===== src/rtl/mcu_pkg.sv =====
// Shared types and constants for the multicycle processor control unit.
// Opcode classes come from IR[31:29]; ctrl_t bundles every registered control output.
package mcu_pkg;

    typedef enum logic [2:0] {
        FETCH,
        DECODE,
        EXEC,
        MEM,
        WBPC,
        HALTED
    } state_t;

    localparam logic [2:0] CLS_ALU  = 3'b000;
    localparam logic [2:0] CLS_ALUI = 3'b001;
    localparam logic [2:0] CLS_LD   = 3'b010;
    localparam logic [2:0] CLS_ST   = 3'b011;
    localparam logic [2:0] CLS_BR   = 3'b100;
    localparam logic [2:0] CLS_JMP  = 3'b101;
    localparam logic [2:0] CLS_RET  = 3'b110;
    localparam logic [2:0] CLS_HALT = 3'b111;

    localparam logic [3:0] ALU_ADD = 4'b0000;

    localparam logic [1:0] REL_ZERO     = 2'b00;
    localparam logic [1:0] REL_POSITIVE = 2'b01;
    localparam logic [1:0] REL_NEGATIVE = 2'b10;
    localparam logic [1:0] REL_ALWAYS   = 2'b11;

    // One bit per func code; set bits are reg-reg funcs 0,2,4,6,8,11,13,15.
    localparam logic [31:0] REG_REG_FUNCS = 32'h0000_A955;

    function automatic logic is_reg_reg(input logic [4:0] func);
        return REG_REG_FUNCS[func];
    endfunction

    typedef struct packed {
        logic       load_pc;
        logic       load_npc;
        logic       read_im;
        logic       load_ir;
        logic       read_reg_port1;
        logic       read_reg_port2;
        logic       load_a;
        logic       load_b;
        logic       load_imm;
        logic       load_imm1;
        logic       mux_alu1;
        logic       mux_alu2;
        logic       mux_imm;
        logic [3:0] alu_func;
        logic       load_alu_out;
        logic       read_dm;
        logic       write_dm;
        logic       load_lmd;
        logic       mux_dm;
        logic       mux_wb;
        logic       write_reg;
        logic       mux_pc;
        logic       mux_ret;
        logic [1:0] mux_rel;
        logic       halt;
    } ctrl_t;

endpackage


===== src/rtl/mcu_decode.sv =====
// Combinational instruction decoder: turns IR into class flags, ALU function
// and branch condition select.
import mcu_pkg::*;

module mcu_decode (
    input  logic [31:0] ir,
    output logic        is_alu,
    output logic        use_imm,
    output logic        is_ld,
    output logic        is_st,
    output logic        is_br,
    output logic        is_jmp,
    output logic        is_ret,
    output logic        is_halt,
    output logic        st_npc,
    output logic [3:0]  alu_func,
    output logic [1:0]  mux_rel
);

    logic unused_ir_bits;
    assign unused_ir_bits = ^{ir[28:23], ir[20:5]};

    always_comb begin
        is_alu  = 1'b0;
        use_imm = 1'b0;
        is_ld   = 1'b0;
        is_st   = 1'b0;
        is_br   = 1'b0;
        is_jmp  = 1'b0;
        is_ret  = 1'b0;
        is_halt = 1'b0;
        unique case (ir[31:29])
            CLS_ALU: begin
                is_alu  = 1'b1;
                use_imm = !is_reg_reg(ir[4:0]);
            end
            CLS_ALUI: begin
                is_alu  = 1'b1;
                use_imm = 1'b1;
            end
            CLS_LD:   is_ld   = 1'b1;
            CLS_ST:   is_st   = 1'b1;
            CLS_BR:   is_br   = 1'b1;
            CLS_JMP:  is_jmp  = 1'b1;
            CLS_RET:  is_ret  = 1'b1;
            CLS_HALT: is_halt = 1'b1;
            default:  is_halt = 1'b0;
        endcase
        alu_func = is_alu ? ir[3:0] : ALU_ADD;
        mux_rel  = ir[22:21];
        st_npc   = ir[0];
    end

endmodule


===== src/rtl/multicycle_control_unit.sv =====
// Moore controller for the multicycle datapath. Every output is registered and
// reflects the state being entered on that clock edge.
import mcu_pkg::*;

module multicycle_control_unit #(
    parameter int RET_WIDTH = 32
) (
    input  logic                 clk,
    input  logic                 rst,
    input  logic [31:0]          IR,
    output logic                 loadPC,
    output logic                 loadNPC,
    output logic                 readIM,
    output logic                 loadIR,
    output logic                 readRegPort1,
    output logic                 readRegPort2,
    output logic                 loadA,
    output logic                 loadB,
    output logic                 loadIMM,
    output logic                 loadIMM1,
    output logic                 muxALU1,
    output logic                 muxALU2,
    output logic                 muxIMM,
    output logic [3:0]           ALUfunc,
    output logic                 loadALUout,
    output logic                 readDM,
    output logic                 writeDM,
    output logic                 loadLMD,
    output logic                 muxDM,
    output logic                 muxWB,
    output logic                 writeReg,
    output logic                 muxPC,
    output logic                 muxRET,
    output logic [1:0]           muxREL,
    output logic                 HALT,
    output logic [RET_WIDTH-1:0] retired
);

    state_t               state_q, state_d;
    ctrl_t                ctrl_q, ctrl_d;
    logic [RET_WIDTH-1:0] retired_q, retired_d;
    logic                 started_q, started_d;

    logic       is_alu, use_imm, is_ld, is_st, is_br, is_jmp, is_ret, is_halt, st_npc;
    logic [3:0] dec_alu_func;
    logic [1:0] dec_mux_rel;

    mcu_decode u_decode (
        .ir       (IR),
        .is_alu   (is_alu),
        .use_imm  (use_imm),
        .is_ld    (is_ld),
        .is_st    (is_st),
        .is_br    (is_br),
        .is_jmp   (is_jmp),
        .is_ret   (is_ret),
        .is_halt  (is_halt),
        .st_npc   (st_npc),
        .alu_func (dec_alu_func),
        .mux_rel  (dec_mux_rel)
    );

    // After reset the machine sits in FETCH with outputs cleared, so the first
    // edge without reset re-enters FETCH to drive its pulses.
    always_comb begin
        state_d   = state_q;
        ctrl_d    = '0;
        retired_d = retired_q;
        started_d = 1'b1;

        if (!started_q) begin
            state_d = FETCH;
        end else begin
            unique case (state_q)
                FETCH:   state_d = DECODE;
                DECODE:  state_d = is_halt ? HALTED : EXEC;
                EXEC:    state_d = (is_ld || is_st || is_ret) ? MEM : WBPC;
                MEM:     state_d = WBPC;
                WBPC:    state_d = FETCH;
                HALTED:  state_d = HALTED;
                default: state_d = FETCH;
            endcase
        end

        unique case (state_d)
            FETCH: begin
                ctrl_d.read_im  = 1'b1;
                ctrl_d.load_ir  = 1'b1;
                ctrl_d.load_npc = 1'b1;
            end
            DECODE: begin
                ctrl_d.read_reg_port1 = 1'b1;
                ctrl_d.read_reg_port2 = 1'b1;
                ctrl_d.load_a         = 1'b1;
                ctrl_d.load_b         = 1'b1;
                ctrl_d.load_imm       = 1'b1;
                ctrl_d.load_imm1      = 1'b1;
            end
            EXEC: begin
                ctrl_d.load_alu_out = 1'b1;
                ctrl_d.alu_func     = dec_alu_func;
                if (is_alu) begin
                    ctrl_d.mux_alu2 = use_imm;
                end else if (is_br) begin
                    ctrl_d.mux_alu1 = 1'b1;
                    ctrl_d.mux_alu2 = 1'b1;
                end else if (is_jmp) begin
                    ctrl_d.mux_alu1 = 1'b1;
                    ctrl_d.mux_alu2 = 1'b1;
                    ctrl_d.mux_imm  = 1'b1;
                end else begin
                    ctrl_d.mux_alu2 = 1'b1;
                end
            end
            MEM: begin
                if (is_st) begin
                    ctrl_d.write_dm = 1'b1;
                    ctrl_d.mux_dm   = st_npc;
                end else begin
                    ctrl_d.read_dm  = 1'b1;
                    ctrl_d.load_lmd = 1'b1;
                end
            end
            WBPC: begin
                ctrl_d.load_pc = 1'b1;
                retired_d      = retired_q + RET_WIDTH'(1);
                if (is_alu) begin
                    ctrl_d.write_reg = 1'b1;
                    ctrl_d.mux_wb    = 1'b1;
                end else if (is_ld) begin
                    ctrl_d.write_reg = 1'b1;
                end else if (is_br) begin
                    ctrl_d.mux_pc  = 1'b1;
                    ctrl_d.mux_rel = dec_mux_rel;
                end else if (is_jmp) begin
                    ctrl_d.mux_pc  = 1'b1;
                    ctrl_d.mux_rel = REL_ALWAYS;
                end else if (is_ret) begin
                    ctrl_d.mux_ret = 1'b1;
                end
            end
            HALTED:  ctrl_d.halt = 1'b1;
            default: ctrl_d = '0;
        endcase
    end

    always_ff @(posedge clk) begin
        if (rst) begin
            state_q   <= FETCH;
            ctrl_q    <= '0;
            retired_q <= '0;
            started_q <= 1'b0;
        end else begin
            state_q   <= state_d;
            ctrl_q    <= ctrl_d;
            retired_q <= retired_d;
            started_q <= started_d;
        end
    end

    assign loadPC       = ctrl_q.load_pc;
    assign loadNPC      = ctrl_q.load_npc;
    assign readIM       = ctrl_q.read_im;
    assign loadIR       = ctrl_q.load_ir;
    assign readRegPort1 = ctrl_q.read_reg_port1;
    assign readRegPort2 = ctrl_q.read_reg_port2;
    assign loadA        = ctrl_q.load_a;
    assign loadB        = ctrl_q.load_b;
    assign loadIMM      = ctrl_q.load_imm;
    assign loadIMM1     = ctrl_q.load_imm1;
    assign muxALU1      = ctrl_q.mux_alu1;
    assign muxALU2      = ctrl_q.mux_alu2;
    assign muxIMM       = ctrl_q.mux_imm;
    assign ALUfunc      = ctrl_q.alu_func;
    assign loadALUout   = ctrl_q.load_alu_out;
    assign readDM       = ctrl_q.read_dm;
    assign writeDM      = ctrl_q.write_dm;
    assign loadLMD      = ctrl_q.load_lmd;
    assign muxDM        = ctrl_q.mux_dm;
    assign muxWB        = ctrl_q.mux_wb;
    assign writeReg     = ctrl_q.write_reg;
    assign muxPC        = ctrl_q.mux_pc;
    assign muxRET       = ctrl_q.mux_ret;
    assign muxREL       = ctrl_q.mux_rel;
    assign HALT         = ctrl_q.halt;
    assign retired      = retired_q;

endmodule

===== config.mk =====
export PLATFORM = ihp-sg13g2
export DESIGN_NAME = multicycle_control_unit
export DESIGN_NICKNAME = d
export VERILOG_FILES = /design/src/rtl/mcu_pkg.sv /design/src/rtl/mcu_decode.sv /design/src/rtl/multicycle_control_unit.sv
export SDC_FILE = /design/constraint.sdc
export NUM_CORES = 1
export LEC_CHECK = 0
export ABC_AREA = 1
export ABC_CLOCK_PERIOD_IN_PS = 4050
export BUFFER_PORTS_ARGS = -buffer_cell sg13g2_buf_1
export CAP_MARGIN = 20
export CORE_UTILIZATION = 55
export DETAILED_ROUTE_END_ITERATION = 10
export GPL_TIMING_DRIVEN = 0
export PLACE_DENSITY_LB_ADDON = 0.08
export REMOVE_ABC_BUFFERS = 1
export SKIP_CTS_REPAIR_TIMING = 1
export SLEW_MARGIN = 20
export SYNTH_ARGS = -nofsm -noshare
export SYNTH_HDL_FRONTEND = slang
export SYNTH_SLANG_ARGS = --single-unit

===== constraint.sdc =====
create_clock -name clk -period 4.05 [get_ports clk]
set_input_delay 0.2025 -clock clk [delete_from_list [all_inputs] [get_ports clk]]
set_output_delay 0.2025 -clock clk [all_outputs]
set_load 0.03 [all_outputs]

# Word-level counts from Yosys, hierarchy flattened
# Memories as Yosys holds them, arrays and structs flattened.
# Index checks and enable logic that the tools add are counted.
# word_totals
latch_bits	0
inputBits	34
ramBits	0
romBits	32
output_inout_bits	61
memories	1
register_bits	64
# mem_list
name	depth	word_bits	read_ports	rd_clocked_by_memory_dff	write_ports	line_no	rtl
(no name shown)	32	1	1	0	0	mcu_pkg.sv:34	return REG_REG_FUNCS[func];
# classes
muxes	31
n_eq_ne	16
n_shift	0
div_mod_pow	0
bitwise_logic	5
n_mul	0
addsub	1
n_lt_le_gt_ge	1
n_reduce_logical	16
# ops
operator	count
$add 32x1->32 const B	1
$eq 3x3->1 const B	7
$mux 1	21
$eq 3x2->1 const B	6
$pmux 3 s5	1
$mux 3	4
$eq 3x1->1 const B	3
$logic_not 3->1	3
$reduce_or 3->1	3
$reduce_or 2->1	4
$reduce_or 4->1	2
$lt 5x6->1 const B	1
$mux 2	3
$mux 6	1
$reduce_or 6->1	1
$not 1->1	5
$logic_or 1x1->1	2
$pmux 1 s2	1
$logic_not 1->1	1

# Depth between registers and ports, before layout
# Gate-level depths: netlist of the first run.
# depth
depth_word	10
depth_mapped	21
ltp_nobuf	21

# By module
# Synthesis of the first run repeated with hierarchy kept, for this count alone.
# hier_totals
hier_cells	310
area_unflattened_um2	4871.7
# modules_own_cells
mod	n_inst	cells_per_inst	seq_area_each_um2	area_per_inst_um2
multicycle_control_unit	1	283	2792.4	4623.1
mcu_decode	1	27	0.0	248.6

# Worst setup path before layout of the first run
# Ideal clock, no wire load.
# synth_timing
kind	reg-to-reg
from	reg retired_q[3], in the netlist retired[3]
to	reg retired_q[29], in the netlist retired[29]
arrival_ns	1.691
setup_slack_ns	2.240
period_less_slack_ns	1.810
stages_incl_launch_ff	15
path_buffers	0
cell_sequence	dfrbpq_1 nand2_2 nor2_1 nand4_1 nor3_1 nand4_1 nor3_1 nand4_1 nor3_2 nand4_1 nor3_2 nand3_1 nand2_1 nand2_1 nor2b_2
# synth_between
elab_chain_cells	1
# synth_rtl
element	line_no	rtl
from (decl)	multicycle_control_unit.sv:41	logic [RET_WIDTH-1:0] retired_q, retired_d;
from (signal assigned)	multicycle_control_unit.sv:156	retired_q <= retired_d;
$add 32x1->32	multicycle_control_unit.sv:126	retired_d = retired_q + RET_WIDTH'(1);
# No other way between the ends.
# A chain may end at the register's enable or synchronous reset.

# Worst setup path in the final report of the first run
# Same ends and word-level chain as after synthesis.

==> results of run 1 <==
[metal layers]
metal   wire [µm]  up-vias  GRT usage
Metal1          -     1172          -
Metal2       4330      787      0.178
Metal3       3090       12      0.101
Metal4         29        0          0
Metal5          0        -          0
[worst max-delay path, cell delays in order, from the launching register on]
cell and delay, ns:
dfrbpq_1 0.21, nand2_2 0.07, nor2_1 0.06, nand4_1 0.10, nor3_1 0.11, nand4_1 0.12
nor3_1 0.12, nand4_1 0.15, nor3_2 0.12, nand4_1 0.20, nor3_2 0.16, buf_1 0.20
nand3_1 0.12, nand2_1 0.06, nand2_1 0.07, nor2b_2 0.04
[per-stage QoR]
stage	hold WS (ns)	instance area, µm²	power, µW
6_report	0.0366	6010	1270
5_1_grt	0.00810	6010	1310
4_1_cts	0.0212	6010	1280
3_3_place_gp	0.307	5530	812
2_1_floorplan	0.258	5010	798
3_5_place_dp	0.308	5580	814
[sequential cells by signal, indices dropped and copies added (netlist names), 2 cells and up]
register	count
retired	32
state_q	3
muxREL	2
ALUfunc	4
[synth_stat cells, drive strengths merged (5+ instances only)]
| library cell | n |
|---|---|
| dfrbpq | 57 |
| inv | 45 |
| nor2 | 44 |
| nor3 | 38 |
| nand2 | 33 |
| nor2b | 14 |
| buf | 12 |
| a21oi | 7 |
| nand3 | 7 |
| nand4 | 7 |
| and2 | 6 |
| o21ai | 5 |
[cell families (layout without fill, tap and decap cells)]
logic type	after synthesis	count (layout)	share of synthesized area
compound gates	12	12	0.0243
xor+xnor	2	2	0.00618
other cells	1	57	0.00154
simple gates	155	155	0.295
flops	57	57	0.594
buf+inv	57	147	0.0792
[power groups by stage]
stage	Sequential, µW	Clock (µW)	Combinational (µW)
floorplan	782	0	16.6
global placement	775	0	37.1
detailed placement	775	0	38.7
CTS	767	474	38.8
global route	767	502	44.1
finish	767	461	39.2
[final timing paths]
kind	from	end	slack, ns
setup / recovery	retired[3]	retired[29]	2.01
setup reg to reg	retired[3]	retired[29]	2.01
hold / removal	IR[1]	ALUfunc[1]	0.04
hold reg to reg	retired[14]	retired[14]	0.31
[layout make-up]
class / count / area [µm²]
inverters: 45 / 278
repair buffers: 78 / 566
flip-flops and latches: 57 / 2790
clock buffers: 17 / 392
multi-input cells: 169 / 1530
fillers: 420 / 2350
tie cells: 57 / 414
clock inverters: 7 / 38.1
==> flow_summary.toml, run 1 <==
[clock_network]
cts_root_buffer = "buf_4"
clkSinkCount = 57
cts_tree = "built"
cts_htree_levels = 4
clk_latency_ns = 0.32
clkTransAtPathRegs_ns = 0.03
clockBufferDepth = 2
cts_buffers = 17

[floorplanning]
die_x_um = 127
std_cell_rows = 24
die-area_mm2 = 0.0162
initial_core_util = 0.562
design.core.area_mm2 = 0.00836
die_y_um = 127
taps = 0
io_pins = 95

[drt]
routedWlPerCell_um = 17.3
dr.pass1.iters = 4
drt_iter0_drc = 108
viasPerCell = 4.58
vias = 1971
drc = 0
ant_nets = 0
routed_wl_um = 7450

[power]
swShare = 0.150
power_frac_clock = 0.364
p_sw_uw = 190
internal_power_uw = 1080
max-vdd-ir-drop_v = 0.00304
power_frac_seq = 0.605
leakagePower_uw = 0.173
power_frac_comb = 0.031
power.density_mw_per_mm2 = 211

[yosys]
synth_top_area_frac = 0.594
syn-cell-area_mm2 = 0.00470
synth-seq-area-share = 0.594
yosys_register_bits = 57
synth_ff_type = "dfrbpq_1"
yosysUniqueCellTypes = 25
synthCells = 284
synth_area_leaders = "dfrbpq_1 (59%), nor3_1 (6.8%), nor2_1 (6.5%)"
syn_area_per_cell_um2 = 16.5
synth_top_area_cell = "dfrbpq_1"
yosys_warnings = 1

[critical_path]
path_max_fanout = 8
rr_worst_depth = 15
end_kind = "flip-flop"
worst_setup_path_start_kind = "flip-flop"
cp.arrival_ns = 2.25
path_class = "flip-flop to flip-flop"
cp.required_ns = 4.26

[timing]
hold_viol_final = 0
fin_ws_ns = 2.01
slew_viol_final = 0
period_needed_ns = 2.04
rsz0062_at_grt = "false"
skew_ns = 0.00243
drv_fanout = 1
setup-violations-final = 0
period_share = 0.505
final.setup.tns_ns = 0
relSlewSlack = 0.901
tightest_slew_ns = 0.247
max_freq_ghz = 0.489

[global_route]
grt_antenna_before_repair = 0
grt_pass1_wl_um = 12000
grt_pass1_vias = 2036
grt_usage = 0.0675
grt_max_degree = 17
grt_overflow = 0

[hold_path]
holdPathStages = 2
hold_class = "input pin to flip-flop"

[placement]
portBuffers = 72
gp_congestion = 0.486
place_inst = 406
place_hpwl_um = 6110
dp_slack_ns = 1.91

[finish]
layout_common_cells = "buf_1 (78), dfrbpq_1 (57), tiehi (57)"
diodes = 0
layout_commonest_cell = "buf_1"
area_growth_pct = 27.8
instances_no_fill = 430
drive_gt1_frac = 0.102
final_util = 0.719
final_nets = 459

[flow_run]
drv_cap = 0

[outcome]
outcome = "finished, violations left"
violations = "fanout limit"
Power figures use the tool's default switching activity.
==> inputs of run 2 (changes only) <==
--- a/config.mk
+++ b/config.mk
@@ -6,10 +6,10 @@
 export NUM_CORES = 1
 export LEC_CHECK = 0
 export ABC_AREA = 1
-export ABC_CLOCK_PERIOD_IN_PS = 4050
+export ABC_CLOCK_PERIOD_IN_PS = 2100
 export BUFFER_PORTS_ARGS = -buffer_cell sg13g2_buf_1
 export CAP_MARGIN = 20
-export CORE_UTILIZATION = 55
+export CORE_UTILIZATION = 51
 export DETAILED_ROUTE_END_ITERATION = 10
 export GPL_TIMING_DRIVEN = 0
 export PLACE_DENSITY_LB_ADDON = 0.08
==> constraint.sdc (replaced) <==
create_clock -name clk -period 2.1 [get_ports clk]
set_input_delay 0.105 -clock clk [delete_from_list [all_inputs] [get_ports clk]]
set_output_delay 0.105 -clock clk [all_outputs]
set_load 0.03 [all_outputs]
==> run 2 against run 1 <==
Effect of this change: the flow still finishes with violations (fanout limit); cell count rose by 3.5%; fmax rose by 7.2%; power rose by 94%; via count rose by 5.0%; flip-flop and latch count did not move; critical path depth did not move; routed wire length rose by 7.9%; critical path type unchanged.
==> flow_summary.toml, run 2 (synthesis results as in run 1) <==
[critical_path]
cp.arrival_ns = 2.12
ff2ff_setup_slack_ns = 0.19
startpoint = "retired[0]"
path_class = "flip-flop to flip-flop"
crit_path_end = "retired[29]"
cp.required_ns = 2.31
r2r_end = "retired[29]"
worst_setup_path_start_kind = "flip-flop"
rr_worst_depth = 15
end_kind = "flip-flop"
path_max_fanout = 8
rr_startpoint = "retired[0]"

[drt]
wl_metal4_um = 49
ant_nets = 0
drc = 0
routed_wl_um = 8040
dr.pass1.iters = 4
routedWlPerCell_um = 18.1
vias = 2070
dr_wl_metal3_um = 3250
wl_metal2_um = 4740
viasPerCell = 4.65
drt_iter0_drc = 74

[global_route]
grt_antenna_before_repair = 0
grt_max_degree = 17
grt_usage = 0.0644
grt_pass1_wl_um = 12300
grt_pass1_vias = 2104
grt_overflow = 0

[finish]
largest_reg_flops = 32
final_util = 0.691
layout_commonest_cell = "buf_1"
diodes = 0
area_growth_pct = 32.8
fillers = 443
instances_no_fill = 445
final_nets = 474
layout_common_cells = "buf_1 (83), tiehi (57), dfrbpq_1 (51)"
drive_gt1_frac = 0.121

[floorplanning]
die_y_um = 131
std_cell_rows = 25
io_pins = 95
design.core.area_mm2 = 0.00903
initial_core_util = 0.521
die-area_mm2 = 0.0172
taps = 0
die_x_um = 131

[timing]
max_freq_ghz = 0.525
hold_viol_final = 0
setup-violations-final = 0
slew_viol_final = 0
final.setup.tns_ns = 0
fin_hold_ws_ns = 0.0148
drv_fanout = 1
period_needed_ns = 1.91
period_share = 0.908
relSlewSlack = 0.899
skew_ns = 0.00223
tightest_slew_ns = 0.253

[placement]
place_inst = 406
portBuffers = 72
gp_congestion = 0.518
place_hpwl_um = 6010

[clock_network]
cts_htree_levels = 4
cts_root_buffer = "buf_4"
clk_latency_ns = 0.33
cts_buffers = 17
clkSinkCount = 57
clkTransAtPathRegs_ns = 0.03
cts_tree = "built"
clockBufferDepth = 2

[outcome]
outcome = "finished, violations left"
violations = "fanout limit"

[flow_run]
drv_cap = 0

[power]
max-vdd-ir-drop_v = 0.00657
power_uw = 2460
power.density_mw_per_mm2 = 394
leakagePower_uw = 0.204

[hold_path]
hold_class = "input pin to flip-flop"
[run 2: cell count changes in the layout (fill, tap and decap cells not counted), sizes merged]
cell / change
buf: +6
dlygate4sd3: +9
[run 2: worst min-delay path by stage]
stage | end | from | slack [ns] | cells after the start
final | muxRET | IR[30] | 0.01 | 3
after detailed placement | ALUfunc[2] | IR[2] | 0.27 | 2
after CTS | ALUfunc[2] | IR[2] | -0.08 | 2
after global placement | ALUfunc[1] | IR[1] | 0.27 | 2
after floorplan | retired[20] | rst | 0.16 | 1
after global routing | muxRET | IR[30] | 0.007 | 3
[run 2: metal layers]
layer | share of wire | track usage | vias to the layer above
Metal1 | - | - | 1201
Metal2 | 0.59 | 0.170 | 859
Metal3 | 0.40 | 0.0975 | 10
Metal4 | 0.0061 | 0 | 0
Metal5 | 0 | 0 | -
[run 2: cell type report]
class                   instances  area [µm²]  area share
repair buffers                 93         773       0.124
inverters                      45         278      0.0445
clock buffers                  17         392      0.0628
clock inverters                 7        38.1     0.00611
tie cells                      57         414      0.0663
flip-flops and latches         57        2800       0.449
multi-input cells             169        1540       0.247
[run 2: where the power goes]
group	switching, µW	internal, µW
combinational	57.5	28.7
sequential	2.90	1480
clock	310	582
[run 2: critical path: stages (launching register included)]
cell      delay (ns)
dfrbpq_2        0.20
nand2_2         0.07
inv_1           0.04
nand4_1         0.13
nor3_2          0.10
nand4_1         0.13
nor3_1          0.12
nand4_1         0.14
nor3_2          0.12
nand4_1         0.21
nor3_2          0.16
buf_8           0.12
nand3_1         0.10
nand2_1         0.06
nand2_2         0.05
nor2b_2         0.04
[run 2: per-stage QoR]
stage	instance area [µm²]	setup WS, ns
6_report	6240	0.194
3_5_place_dp	5580	0.0267
5_1_grt	6240	-0.0283
4_1_cts	6010	0.0138
3_3_place_gp	5530	0.0716
2_1_floorplan	5010	0.290
==> inputs of run 3 (changes only) <==
--- a/config.mk
+++ b/config.mk
@@ -19,3 +19,4 @@
 export SYNTH_ARGS = -nofsm -noshare
 export SYNTH_HDL_FRONTEND = slang
 export SYNTH_SLANG_ARGS = --single-unit
+export TNS_END_PERCENT = 1
==> constraint.sdc (replaced) <==
create_clock -name clk -period 2.1 [get_ports clk]
set_input_delay 0.21 -clock clk [delete_from_list [all_inputs] [get_ports clk]]
set_output_delay 0.21 -clock clk [all_outputs]
set_load 0.03 [all_outputs]
==> run 3 against run 2 <==
Effect of this change: critical path depth unchanged; global-route usage stayed put; clock power about the same; the flow still finishes with violations (fanout limit).
==> flow_summary.toml, run 3 (synthesis results as in run 1) <==
[timing]
drv_fanout = 1
tightest_slew_ns = 0.251
period_needed_ns = 1.90
rsz0062_at_grt = "true"
fin_hold_ws_ns = 0.0411
slew_viol_final = 0
hold_viol_final = 0
max_freq_ghz = 0.526
period_share = 0.906
skew_ns = 0.00186
setup-violations-final = 0
fin_ws_ns = 0.198
relSlewSlack = 0.900

[global_route]
grt_antenna_before_repair = 0
grt_overflow = 0
grt_pass1_wl_um = 12300
grt_max_degree = 17
grt_usage = 0.0644
grt_pass1_vias = 2104

[finish]
final_nets = 464
drive_gt1_frac = 0.124
layout_commonest_cell = "buf_1"
fillers = 462
area_growth_pct = 29.5
diodes = 0
layout_common_cells = "buf_1 (82), tiehi (57), dfrbpq_1 (51)"
largest_reg_flops = 32
multi_input_comb_area_mm2 = 0.00154
register_area_mm2 = 0.00280

[power]
max-vdd-ir-drop_v = 0.00657
power.density_mw_per_mm2 = 402
leakagePower_uw = 0.209

[floorplanning]
initial_core_util = 0.521
die_x_um = 131
std_cell_rows = 25
design.core.area_mm2 = 0.00903
taps = 0
die_y_um = 131
io_pins = 95
die-area_mm2 = 0.0172

[critical_path]
end_kind = "flip-flop"
cp.required_ns = 2.31
cp.arrival_ns = 2.11
worst_setup_path_start_kind = "flip-flop"
path_max_fanout = 8
path_class = "flip-flop to flip-flop"

[hold_path]
hold_class = "input pin to flip-flop"

[clock_network]
cts_buffers = 17
clk_latency_ns = 0.33
cts_htree_levels = 4
cts_tree = "built"
clkSinkCount = 57
clkTransAtPathRegs_ns = 0.03
cts_root_buffer = "buf_4"
clockBufferDepth = 2

[placement]
place_hpwl_um = 6010
dp_slack_ns = -0.0454
portBuffers = 72
gp_congestion = 0.518

[drt]
routedWlPerCell_um = 17.6
dr.pass1.iters = 4
drc = 0
wl_metal2_um = 4430
viasPerCell = 4.64
ant_nets = 0
routed_wl_um = 7670
dr_wl_metal3_um = 3180
wl_metal4_um = 55
vias = 2019
drt_iter0_drc = 70

[flow_run]
drv_cap = 0

[outcome]
outcome = "finished, violations left"
violations = "fanout limit"
==> run 3: cell types whose count changed in the layout (fill, tap and decap cells not counted), sizes merged <==
cell         change
dlygate4sd3      -9
buf              -1
==> run 3: critical path: stages (launching register included) <==
cell,delay (ns)
dfrbpq_2,0.20
nand2_2,0.08
inv_2,0.03
nand4_1,0.13
nor3_2,0.09
nand4_1,0.13
nor3_1,0.12
nand4_1,0.14
nor3_2,0.12
nand4_1,0.21
nor3_2,0.16
buf_8,0.12
nand3_1,0.09
nand2_1,0.05
nand2_1,0.06
nor2b_2,0.04
==> run 3: per-layer routing <==
layer | share of wire | vias up | global-route usage
Metal1 | - | 1182 | -
Metal2 | 0.58 | 824 | 0.170
Metal3 | 0.41 | 13 | 0.0975
Metal4 | 0.0072 | 0 | 0
Metal5 | 0 | - | 0
==> run 3: metrics by stage <==
stage / total power, µW / instances / TNS (ns) / util / area (µm²)
after CTS: 2470 / 430 / 0 / 0.666 / 6010
final: 2450 / 435 / 0 / 0.674 / 6080
after global placement: 1570 / 400 / -0.0605 / 0.613 / 5530
after global routing: 2530 / 435 / -0.0393 / 0.674 / 6080
after detailed placement: 1570 / 406 / -0.109 / 0.618 / 5580
after floorplan: 1540 / 328 / 0 / - / 5010
==> run 3: layout make-up <==
class / count / area share
multi-input combinational: 169 / 0.253
clock buffer: 17 / 0.0644
clock inverter: 7 / 0.00626
inverter: 45 / 0.0459
timing repair buffer: 83 / 0.102
tie: 57 / 0.0680
sequential: 57 / 0.461
==> run 3: worst paths after layout <==
check,startpoint,endpoint,slack [ns],cells after the start
min reg2reg,retired[14],retired[14],0.32,2
max reg2reg,retired[0],retired[29],0.20,15
max,retired[0],retired[29],0.20,15
min,IR[2],ALUfunc[2],0.04,2
==> run 3: power by group <==
group	total [µW]	switching, µW	internal (µW)
clock	891	309	582
sequential	1480	2.79	1480
combinational	75.6	55.8	19.8
